### src/rtl/bbs_bit_packer.sv
// bbs_bit_packer: packs the BBS serial bit stream (optionally von Neumann debiased) into words behind a show-ahead valid/ready FIFO
//   in_bit/in_valid  : one generator bit per valid cycle
//   flush            : emit the partial word left-justified and zero-padded
//   out_word/out_valid/out_ready : FIFO head word and handshake
//   level/drop_cnt/busy : occupancy, saturating dropped-word count, partial data held
module bbs_bit_packer #(
    parameter int OUT_W  = 16,
    parameter int DEPTH  = 4,
    parameter bit DEBIAS = 0,
    parameter int CNT_W  = 8
) (
    input  logic                    clk,
    input  logic                    reset,
    input  logic                    in_bit,
    input  logic                    in_valid,
    input  logic                    flush,
    output logic [OUT_W-1:0]        out_word,
    output logic                    out_valid,
    input  logic                    out_ready,
    output logic [$clog2(DEPTH):0]  level,
    output logic [CNT_W-1:0]        drop_cnt,
    output logic                    busy
);
    localparam int CW = $clog2(OUT_W + 1);
    localparam int PW = $clog2(DEPTH);
    localparam logic [PW:0] FULL = DEPTH[PW:0];
    logic [OUT_W-1:0] sr, sr_n, word;
    logic [CW-1:0] cnt, cnt_n;
    logic pair_full, pair_bit, acc, acc_bit, push, pop, wr, drop;
    logic [OUT_W-1:0] mem [DEPTH];
    logic [PW-1:0] wp, rp;
    // A word completes when cnt_n reaches OUT_W (shift of 0); a flush
    // left-justifies the n live low bits, pushing stale upper bits out.
    always_comb begin
        acc     = DEBIAS ? in_valid && pair_full && pair_bit != in_bit : in_valid;
        acc_bit = DEBIAS ? pair_bit : in_bit;
        sr_n    = acc ? {sr[OUT_W-2:0], acc_bit} : sr;
        cnt_n   = cnt + CW'(acc);
        word    = sr_n << (CW'(OUT_W) - cnt_n);
        push    = cnt_n == CW'(OUT_W) || (flush && cnt_n != '0);
        pop     = out_valid && out_ready;
        wr      = push && (level != FULL || pop);
        drop    = push && !wr;
    end
    always_ff @(posedge clk) begin
        if (reset) begin
            sr        <= '0;
            cnt       <= '0;
            pair_full <= 1'b0;
            pair_bit  <= 1'b0;
            wp        <= '0;
            rp        <= '0;
            level     <= '0;
            drop_cnt  <= '0;
        end else begin
            sr        <= sr_n;
            cnt       <= push ? '0 : cnt_n;
            pair_full <= flush ? 1'b0 : pair_full ^ (DEBIAS && in_valid);
            pair_bit  <= in_valid && !pair_full ? in_bit : pair_bit;
            wp        <= wp + PW'(wr);
            rp        <= rp + PW'(pop);
            level     <= level + (PW+1)'(wr) - (PW+1)'(pop);
            drop_cnt  <= drop && !(&drop_cnt) ? drop_cnt + CNT_W'(1) : drop_cnt;
        end
    end
    always_ff @(posedge clk) begin
        if (wr) mem[wp] <= word;
    end
    assign out_valid = level != '0;
    assign out_word  = out_valid ? mem[rp] : '0;
    assign busy      = cnt != '0 || pair_full;
endmodule

### config.mk
export PLATFORM = ihp-sg13g2
export DESIGN_NAME = bbs_bit_packer
export DESIGN_NICKNAME = d
export VERILOG_FILES = /design/src/rtl/bbs_bit_packer.sv
export SDC_FILE = /design/constraint.sdc
export NUM_CORES = 1
export LEC_CHECK = 0
export BUFFER_PORTS_ARGS = -buffer_cell sg13g2_buf_4
export CELL_PAD_IN_SITES_DETAIL_PLACEMENT = 0
export CELL_PAD_IN_SITES_GLOBAL_PLACEMENT = 1
export CORE_ASPECT_RATIO = 1.2
export CORE_MARGIN = 25
export CORE_UTILIZATION = 45
export CTS_CLUSTER_DIAMETER = 40
export CTS_CLUSTER_SIZE = 8
export DETAILED_ROUTE_END_ITERATION = 12
export PLACE_DENSITY_LB_ADDON = 0.1
export SYNTH_ARGS = -nofsm -noshare
export SYNTH_HDL_FRONTEND = slang
export SYNTH_SLANG_ARGS = --single-unit
### constraint.sdc
create_clock -name clk -period 1.7 [get_ports clk]
set_input_delay 0.34 -clock clk [delete_from_list [all_inputs] [get_ports clk]]
set_output_delay 0.34 -clock clk [all_outputs]
set_load 0.05 [all_outputs]
=== Word-level counts from Yosys, hierarchy flattened ===
Memory sizes are Yosys's and may differ from the RTL's. A register that Yosys moved wholly into a read port is not among the register bits.
Index checks and enable logic that the tools add are counted.
W data, S select, Z words.

* Equality and inequality tests: 2
* Shift operators: 1
* Reduce and logical (&&, ||, !) cells: 14
* Multiplexer cells: 5
* Add/subtract/negate cells: 7

{| class="wikitable"
|+ Operators by type and width
! kind !! count
|-
| $mux W16 || 2
|-
| $shl A16 B5 Y16 || 1
|-
| $reduce_bool A5 Y1 || 2
|-
| $add A8 B1 Y8 const B || 1
|-
| $reduce_and A8 Y1 || 1
|-
| $add A5 B1 Y5 || 1
|-
| $eq A5 B5 Y1 const B || 1
|-
| $logic_and A1 B1 Y1 || 5
|-
| $sub A5 B5 Y5 const A || 1
|-
| $add A2 B1 Y2 || 2
|-
| $add A3 B1 Y3 || 1
|-
| $ne A3 B3 Y1 const B || 1
|-
| $reduce_bool A3 Y1 || 1
|-
| $sub A3 B1 Y3 || 1
|-
| $logic_not A1 Y1 || 2
|-
| $logic_or A1 B1 Y1 || 2
|-
| $mux W1 || 2
|-
| $mux W2 || 1
|-
| $reduce_or A2 Y1 || 1
|}

* Bits in registers: 36
* Bits in writable memories: 64
* Word-level logic and storage cells: 36
* Output and inout port bits: 29
* Memories kept: 1

{| class="wikitable"
|+ Memories
! memory !! depth !! bits a word !! read ports !! clocked after Yosys merged registers in !! wr ports !! line !! source
|-
| mem || 4 || 16 || 1 || 1 || 1 || 30 || <nowiki>logic [OUT_W-1:0] mem [DEPTH];</nowiki>
|}

=== Logic depth before layout (Yosys ltp) ===
Gate-level depths: netlist (run 1).

* Depth after elaboration: 8
* Gate-level depth with buffers: 10
* Mapped depth without buffers: 6

=== Least setup slack after synthesis (run 1) ===
OpenSTA, ideal clock, no wires.

* Path type: reg-to-output
* From: reg, netlist name rp[0]
* To: out out_word[10]
* Cell stages (with the launch flop): 5
* Data arrival time: 1.308 ns
* Buffers on the path: 2
* Setup slack: 0.052 ns
* Path through: dfrbpq_1 -> buf_1 -> buf_1 -> mux4_1 -> and2_1

{| class="wikitable"
|+ RTL lines
! what !! line !! source
|-
| to (decl) || 17 || <nowiki>output logic [OUT_W-1:0] out_word,</nowiki>
|}

==> run metrics, run 1 <==
CTS HTree Levels 4; Max-Slew Margin vs Limit 89.5%; Final Hold Viols 0; CTS Buffer Depth 2; Pwr Density 484 nW/um^2; YS warnings 1; Clock transition at path regs 0.03 ns; I/O Pins 35; die area 41800 um^2; total track usage 6.15%; CP endpoint kind output port; FP Rows 44; DR DRC count 0; DP Area 12000 um^2; port bufs 34; worst setup margin 0.132 ns; Most used DFF post-synth dfrbpq_1; Final period util 92.3%; Core Area 23300 um^2; largest net degree at the start of global routing 17; via count of the first global-routing pass 4553; max-slew violation count 0; critical path required time 1.36 ns; Die Span X 191 um; grt total ovfl 0; dpl ws -0.0491 ns; sequential share of the synthesized area 45.7%; post-DR wirelength/cell 24.8 um; hold buffers post-CTS 0; max frequency 0.638 GHz; worst path arrival time 1.23 ns; status finished with violations; Die Y 219 um; initial drt markers 185; VDD IR max 0.00779 V; Inst Count DP 716; share of layout cells above drive strength 1 11.9%; Setup TNS Final 0 ns; crit path max fanout 4; largest area contributor in the netlist dfrbpq_1; Total Wirelength 18500 um; post-synth top area share 45.7%; DRT Pass-1 Iters 4; Util after Layout 55.0%; Clk Latency, worst-skew pair 0.31 ns; non-filler cells, final 745; final instance area 12800 um^2; Root Buffer buf_8; pins over their fanout limit 1; vias per cell 5.68; first-pass GRT wire length 29700 um; fin crit period 1.57 ns; Syn Inst Count 564; Post-CTS Setup Bufs 0; Worst-Margin Slew 0.263 ns; # Max-Cap Violations 0; Num Clock Sinks 100; CTS buffer count 17; NumNets Final 741; synth unique cells 36; # fillers 1285; RSZ-0062 raised after global routing no; Final setup viols 0; syn_area_per_cell 19.0 um^2; Layout area overhead 19.6%; CTS tree built; Cell Area, Synth 10700 um^2; initial antenna violation count 0; Initial Utilization 45.9%; Crit Path Class reg -> out; Synth area leaders dfrbpq_1 46%, mux2_1 15%, mux4_1 7.1%; startpoint types flip-flop; WHS 0.184 ns; Hold Path Depth 2; Tot Pwr 6.20 mW; DP Wirelength 14400 um; FF-to-FF path depth 8; leak pwr 728 nW; final RePlAce weighted congestion 0.500; Tap Cells 0; ANT nets after route 0; ant diodes 0; HP Class in -> reg; Worst Skew 0.0221 ns; via count 4232; Seq cells post-synth 100; violated checks fanout limit; commonest non-fill, non-tap cells in the layout 100 x dfrbpq_1, 100 x tiehi, 91 x mux2_1, 52 x nand2_1, 45 x buf_4
-- cell usage after synthesis, types with 8 or more instances --
master	n
dfrbpq_1	100
nand2_1	52
mux2_1	91
xor2_1	11
buf_1	26
o21ai_1	31
nor2b_1	10
nand3_1	12
inv_1	10
buf_2	9
buf_4	12
mux4_1	20
nand2b_1	28
and2_1	29
nand4_1	8
a21oi_1	29
nor2_1	29
-- path summary, 6_finish.rpt --
path	startpoint	end	slack, ns
setup / recovery	rp[0]$_SDFF_PP0_	out_word[5]	0.13
hold / removal	reset	drop_cnt[5]$_SDFFE_PP0P_	0.18
setup reg to reg	cnt[1]$_SDFF_PP0_	mem[3][11]$_DFFE_PP_	0.16
hold reg to reg	mem[2][5]$_DFFE_PP_	mem[2][5]$_DFFE_PP_	0.28
-- cell families (layout without fill, tap and decap cells) --
family | after synthesis | in the layout | synth area share (%)
other | 1 | 100 | 0.0678
AOI/OAI and AO/OA | 74 | 74 | 6.74
and+or+nand+nor | 198 | 198 | 16.5
buffers and inverters | 62 | 144 | 5.96
DFF | 100 | 100 | 45.7
muxes | 112 | 112 | 22.7
xor gates and xnor gates | 17 | 17 | 2.30
-- routing by layer --
metal / up-vias / track usage, % / wire length [um] / share of wire, %
Metal1: 2314 / - / - / -
Metal2: 1883 / 15.7 / 10300 / 56
Metal3: 35 / 9.49 / 7940 / 43
Metal4: 0 / 0.0637 / 203 / 1.1
Metal5: - / 0 / 0 / 0
-- sequential cells by signal, indices dropped and copies added (netlist names) --
register / flops
level: 3
mem: 64
drop_cnt: 8
cnt: 5
sr: 16
wp: 2
rp: 2
-- where the power goes --
group | internal, mW | switching, mW
registers | 3.31 | 0.0423
logic | 0.370 | 0.301
clock network | 1.43 | 0.745
-- cell type report --
| type | count | area, um^2 | share of cell area [%] |
|---|---|---|---|
| inverter | 10 | 54.4 | 0.425 |
| clock inverter | 12 | 65.3 | 0.510 |
| tie | 100 | 726 | 5.66 |
| multi-input combinational | 401 | 5170 | 40.3 |
| sequential | 100 | 4900 | 38.2 |
| clock buffer | 17 | 749 | 5.85 |
| timing repair buffer | 105 | 1150 | 8.99 |
-- what timing repair did --
item,CTS,global route
gates resized for setup,0,8
endpoints found under the setup margin,0,18
hold endpoints to repair,0,0
-- worst max-delay path, cell delays in order, from the launching register on --
cell and delay, ns:
dfrbpq_1 0.18, buf_2 0.13, buf_4 0.15, mux4_1 0.26, and2_1 0.09, buf_4 0.10
Note: power is estimated with default switching activity, not from simulation.
==> run 2: changes to the inputs <==
- clock period: 1.7 -> 1.6 ns (I/O delays scaled with it)
==> run 2 against run 1 <==
The flow still finishes with violations (fanout limit); first-iteration DRC count is 3.8% lower; worst hold slack better by 0.057 ns; sequential share of layout area is 0.84 points lower; global-route usage is 0.098 points lower; wire length is 1.4% lower; non-clock buffer count is 17 higher; die area stayed put; largest power group unchanged; core utilization is 1.3 points higher; critical path type unchanged; largest cell class unchanged; via count is 1.9% higher.
==> run metrics, run 2 (same netlist as run 1, synthesis figures left out) <==
status finished with violations; violated checks fanout limit; via count 4311; worst setup margin 0.0780 ns; Num Clock Sinks 100; multi-input logic area 5160 um^2; first-pass GRT wire length 29600 um; pins over their fanout limit 1; CTS buffer count 17; Die Span X 191 um; FF-to-FF Start cnt[1]$_SDFF_PP0_; Biggest register mem; # Max-Cap Violations 0; DRT Pass-1 Iters 4; vias per cell 5.66; fin crit period 1.52 ns; commonest non-fill, non-tap cells in the layout 100 x tiehi, 97 x dfrbpq_1, 91 x mux2_1, 52 x nand2_1, 51 x buf_1; port bufs 34; CP most frequent cell buf_4; crit path max fanout 6; Max-Slew Margin vs Limit 89.6%; CTS tree built; DP Wirelength 14100 um; Pwr Density 505 nW/um^2; ordered cell list for the critical path buf_4 -> mux4_1 -> and2_1 -> buf_4; Crit Path Class reg -> out; Hold Path Depth 3; ANT nets after route 0; dpl ws -0.0734 ns; CTS Buffer Depth 2; top flop regs mem x64, sr x16, drop_cnt x8; worst path arrival time 1.20 ns; CP max-delay cell mux4_1; FF-to-FF path depth 7; critical path required time 1.28 ns; busiest grt layer Metal2; Die Y 219 um; Layout area overhead 22.5%; grt total ovfl 0; initial drt markers 178; commonest non-fill, non-tap cell in the layout tiehi; Worst Min Path Start in_bit; Final setup viols 0; CP Launch Point rp[0]$_SDFF_PP0_; FP Rows 44; CTS HTree Levels 4; Root Buffer buf_8; FF/Latch Area 4900 um^2; Metal3 Use GR 9.46%; ant diodes 0; max-slew violation count 0; Critical Path Max Stage Delay 0.27 ns; initial antenna violation count 0; die area 41800 um^2; startpoint types flip-flop; Tap Cells 0; Final Hold Viols 0; CP endpoint kind output port; Core Area 23300 um^2; HP Class in -> reg; Clk Latency, worst-skew pair 0.30 ns; VDD IR max 0.0110 V; NumNets Final 758; Final period util 95.1%; final RePlAce weighted congestion 0.497; Tot Pwr 6.62 mW; Initial Utilization 45.9%; # fillers 1260; I/O Pins 35; post-DR wirelength/cell 23.9 um; Metal4 Use GR 0%; routing usage on Metal2 15.4%; DR DRC count 0; Worst Skew 0.00340 ns; largest net degree at the start of global routing 17; share of layout cells above drive strength 1 12.9%; leak pwr 715 nW; Total Wirelength 18200 um; number of flip-flops in the largest register 64; hold buffers post-CTS 0; max frequency 0.657 GHz; Clock transition at path regs 0.03 ns; via count of the first global-routing pass 4643; total track usage 6.05%; Worst-Margin Slew 0.260 ns
## run 2: cell types whose count changed in the layout (fill, tap and decap cells not counted)
cell / previous run / this run
buf_1: 41 / 51
buf_2: 17 / 11
buf_4: 45 / 48
buf_8: 3 / 13
dfrbpq_1: 100 / 97
dfrbpq_2: 0 / 3
or3_1: 4 / 5
or3_2: 1 / 0
## run 2: power breakdown
part | internal (mW) | switching [mW]
clock | 1.52 | 0.781
combinational | 0.436 | 0.318
sequential | 3.52 | 0.0524
total | 5.47 | 1.15
## run 2: repair_timing
action	in CTS	in global routing
resized for setup	1	4
setup buffers	1	0
pin swaps	1	1
endpoints found under the setup margin	11	18
## run 2: worst max-delay path, delay by kind of cell, from the launching register on
family / cells / cell delay, ns
buf+inv: 2 / 0.29
mux: 1 / 0.27
flops: 1 / 0.26
simple gates: 1 / 0.09
## run 2: worst paths after layout
| path | slack [ns] | endpoint |
|---|---|---|
| max | 0.08 | out_word[12] |
| min | 0.24 | sr[0]$_SDFF_PP0_ |
| max reg2reg | 0.10 | mem[0][14]$_DFFE_PP_ |
| min reg2reg | 0.28 | mem[3][1]$_DFFE_PP_ |
## run 2: routing by layer
layer   up-vias  wire length [um]  part of all wire, %
Metal5        -                 0                    0
Metal4        0               136                 0.75
Metal3       25              7910                   43
Metal2     1933             10200                   56
Metal1     2353                 -                    -
## run 2: area by class of cell
type                            instances  area share [%]
Tie cell                              100            5.53
Timing Repair Buffer                  122            11.1
Clock buffer                           17            5.71
Clock inverter                         12           0.498
Inverter                               10           0.415
Multi-Input combinational cell        401            39.4
Sequential cell                       100            37.4
## run 2: metrics by stage
step / util (%) / TNS (ns) / instances / instance area (um^2) / hold slack (ns)
global placement: 52.7 / -0.734 / 732 / 12300 / 0.272
detailed placement: 52.7 / -1.37 / 732 / 12300 / 0.279
floorplan: - / 0 / 663 / 11400 / 0.262
global route: 56.3 / -0.000373 / 762 / 13100 / 0.244
CTS: 56.2 / 0 / 762 / 13100 / 0.226
finish: 56.3 / 0 / 762 / 13100 / 0.240
==> run 3: changes to the inputs <==
- REMOVE_ABC_BUFFERS: unset -> 1
==> run 3 against run 2 <==
The flow still finishes with violations (fanout limit); via count up 0.49%; wire length up 2.6%; non-clock buffer count up 9; cell count up 1.2%; worst hold slack worse by 0.047 ns.
==> run metrics, run 3 (same netlist as run 1, synthesis figures left out) <==
grt total ovfl 0; post-DR wirelength/cell 24.2 um; ordered cell list for the critical path buf_1 -> o21ai_1 -> nor2b_1 -> buf_1 -> mux2_1 -> nand3_1 -> nand2_1 -> mux2_1; Crit Path Class reg -> reg; Clock transition at path regs 0.03 ns; port bufs 34; final RePlAce weighted congestion 0.487; Inst Count DP 739; first-pass GRT wire length 30100 um; Num Clock Sinks 100; initial drt markers 193; via count of the first global-routing pass 4650; NumNets Final 767; Clk Latency, worst-skew pair 0.30 ns; I/O Pins 35; vias per cell 5.62; RSZ-0062 raised after global routing no; Initial Utilization 45.9%; worst path arrival time 1.72 ns; Tap Cells 0; Worst Skew 0.00262 ns; commonest non-fill, non-tap cells in the layout 100 x tiehi, 97 x dfrbpq_1, 91 x mux2_1, 54 x buf_1, 52 x nand2_1; Pwr Density 503 nW/um^2; CTS HTree Levels 4; Die Span X 191 um; CTS buffer count 17; Final setup viols 0; share of layout cells above drive strength 1 13.9%; fin crit period 1.54 ns; Final period util 96.4%; pins over their fanout limit 1; hold buffers post-CTS 0; CTS tree built; Critical Path Max Stage Delay 0.27 ns; Total Wirelength 18700 um; Die Y 219 um; CP endpoint kind flip-flop; critical path required time 1.78 ns; Biggest register mem; Layout area overhead 22.7%; total track usage 6.21%; top flop regs mem x64, sr x16, drop_cnt x8; crit path max fanout 5; Util after Layout 56.4%; startpoint types flip-flop; HP Class in -> reg; ANT nets after route 0; delay-heaviest family, CP simple AND/OR/NAND/NOR gates; Final Hold Viols 0; number of flip-flops in the largest register 64; worst setup margin 0.0570 ns; DP Wirelength 14600 um; Buf/Inv on CP 2; initial antenna violation count 0; Core Area 23300 um^2; via count 4332; Setup TNS Final 0 ns; Max-Slew Margin vs Limit 90.8%; violated checks fanout limit; status finished with violations; FP Rows 44; dpl ws -0.0892 ns; max-slew violation count 0; non-filler cells, final 771; VDD IR max 0.00690 V; commonest non-fill, non-tap cell in the layout tiehi; Worst-Margin Slew 0.231 ns; leak pwr 715 nW; CP max-delay cell nor2b_1; CTS Buffer Depth 2; largest net degree at the start of global routing 17; ant diodes 0; # Max-Cap Violations 0; # fillers 1250; DR DRC count 0; max frequency 0.648 GHz; Root Buffer buf_8; die area 41800 um^2; DRT Pass-1 Iters 4
==> run 3: cell count changes in the layout (fill, tap and decap cells not counted), sizes merged <==
| cell | previous run | this run |
|---|---|---|
| buf | 139 | 148 |
==> run 3: per-stage QoR <==
stage	area, um^2	hold WS, ns	total power, mW
finish	13100	0.194	6.62
CTS	13100	0.181	6.66
detailed placement	12200	0.280	4.35
global route	13100	0.184	6.83
floorplan	10800	0.262	4.10
global placement	12200	0.273	4.33
==> run 3: repair_timing <==
action,in CTS,in global routing
setup endpoints to repair,34,25
endpoints found under the hold margin,0,0
resized for setup,5,8
cloned,0,0
pin swaps,0,2
setup buffers,0,3
==> run 3: cell type report <==
cell class              count  area [um^2]  area share (%)
flip-flops and latches    100         4900            37.3
clock buffers              17          749            5.70
inverters                  10         54.4           0.414
clock inverters            12         65.3           0.497
repair buffers            131         1470            11.2
tie cells                 100          726            5.52
multi-input cells         401         5170            39.4
==> run 3: metal layers <==
layer	track usage (%)	routed length, um
Metal5	0	0
Metal4	0.0637	288
Metal2	16.1	10600
Metal3	9.41	7840
==> run 3: worst paths after layout <==
kind / start / end / slack (ns) / cells past startpoint
worst max-delay path: cnt[0]$_SDFF_PP0_ / mem[1][11]$_DFFE_PP_ / 0.06 / 8
worst min-delay path: reset / sr[4]$_SDFF_PP0_ / 0.19 / 2
worst min register to register: mem[3][5]$_DFFE_PP_ / mem[3][5]$_DFFE_PP_ / 0.28 / 2
worst max register to register: cnt[0]$_SDFF_PP0_ / mem[1][11]$_DFFE_PP_ / 0.06 / 8
==> run 3: report_power, final <==
part	internal [mW]	switching, mW
logic	0.433	0.326
registers	3.52	0.0506
clock network	1.52	0.770
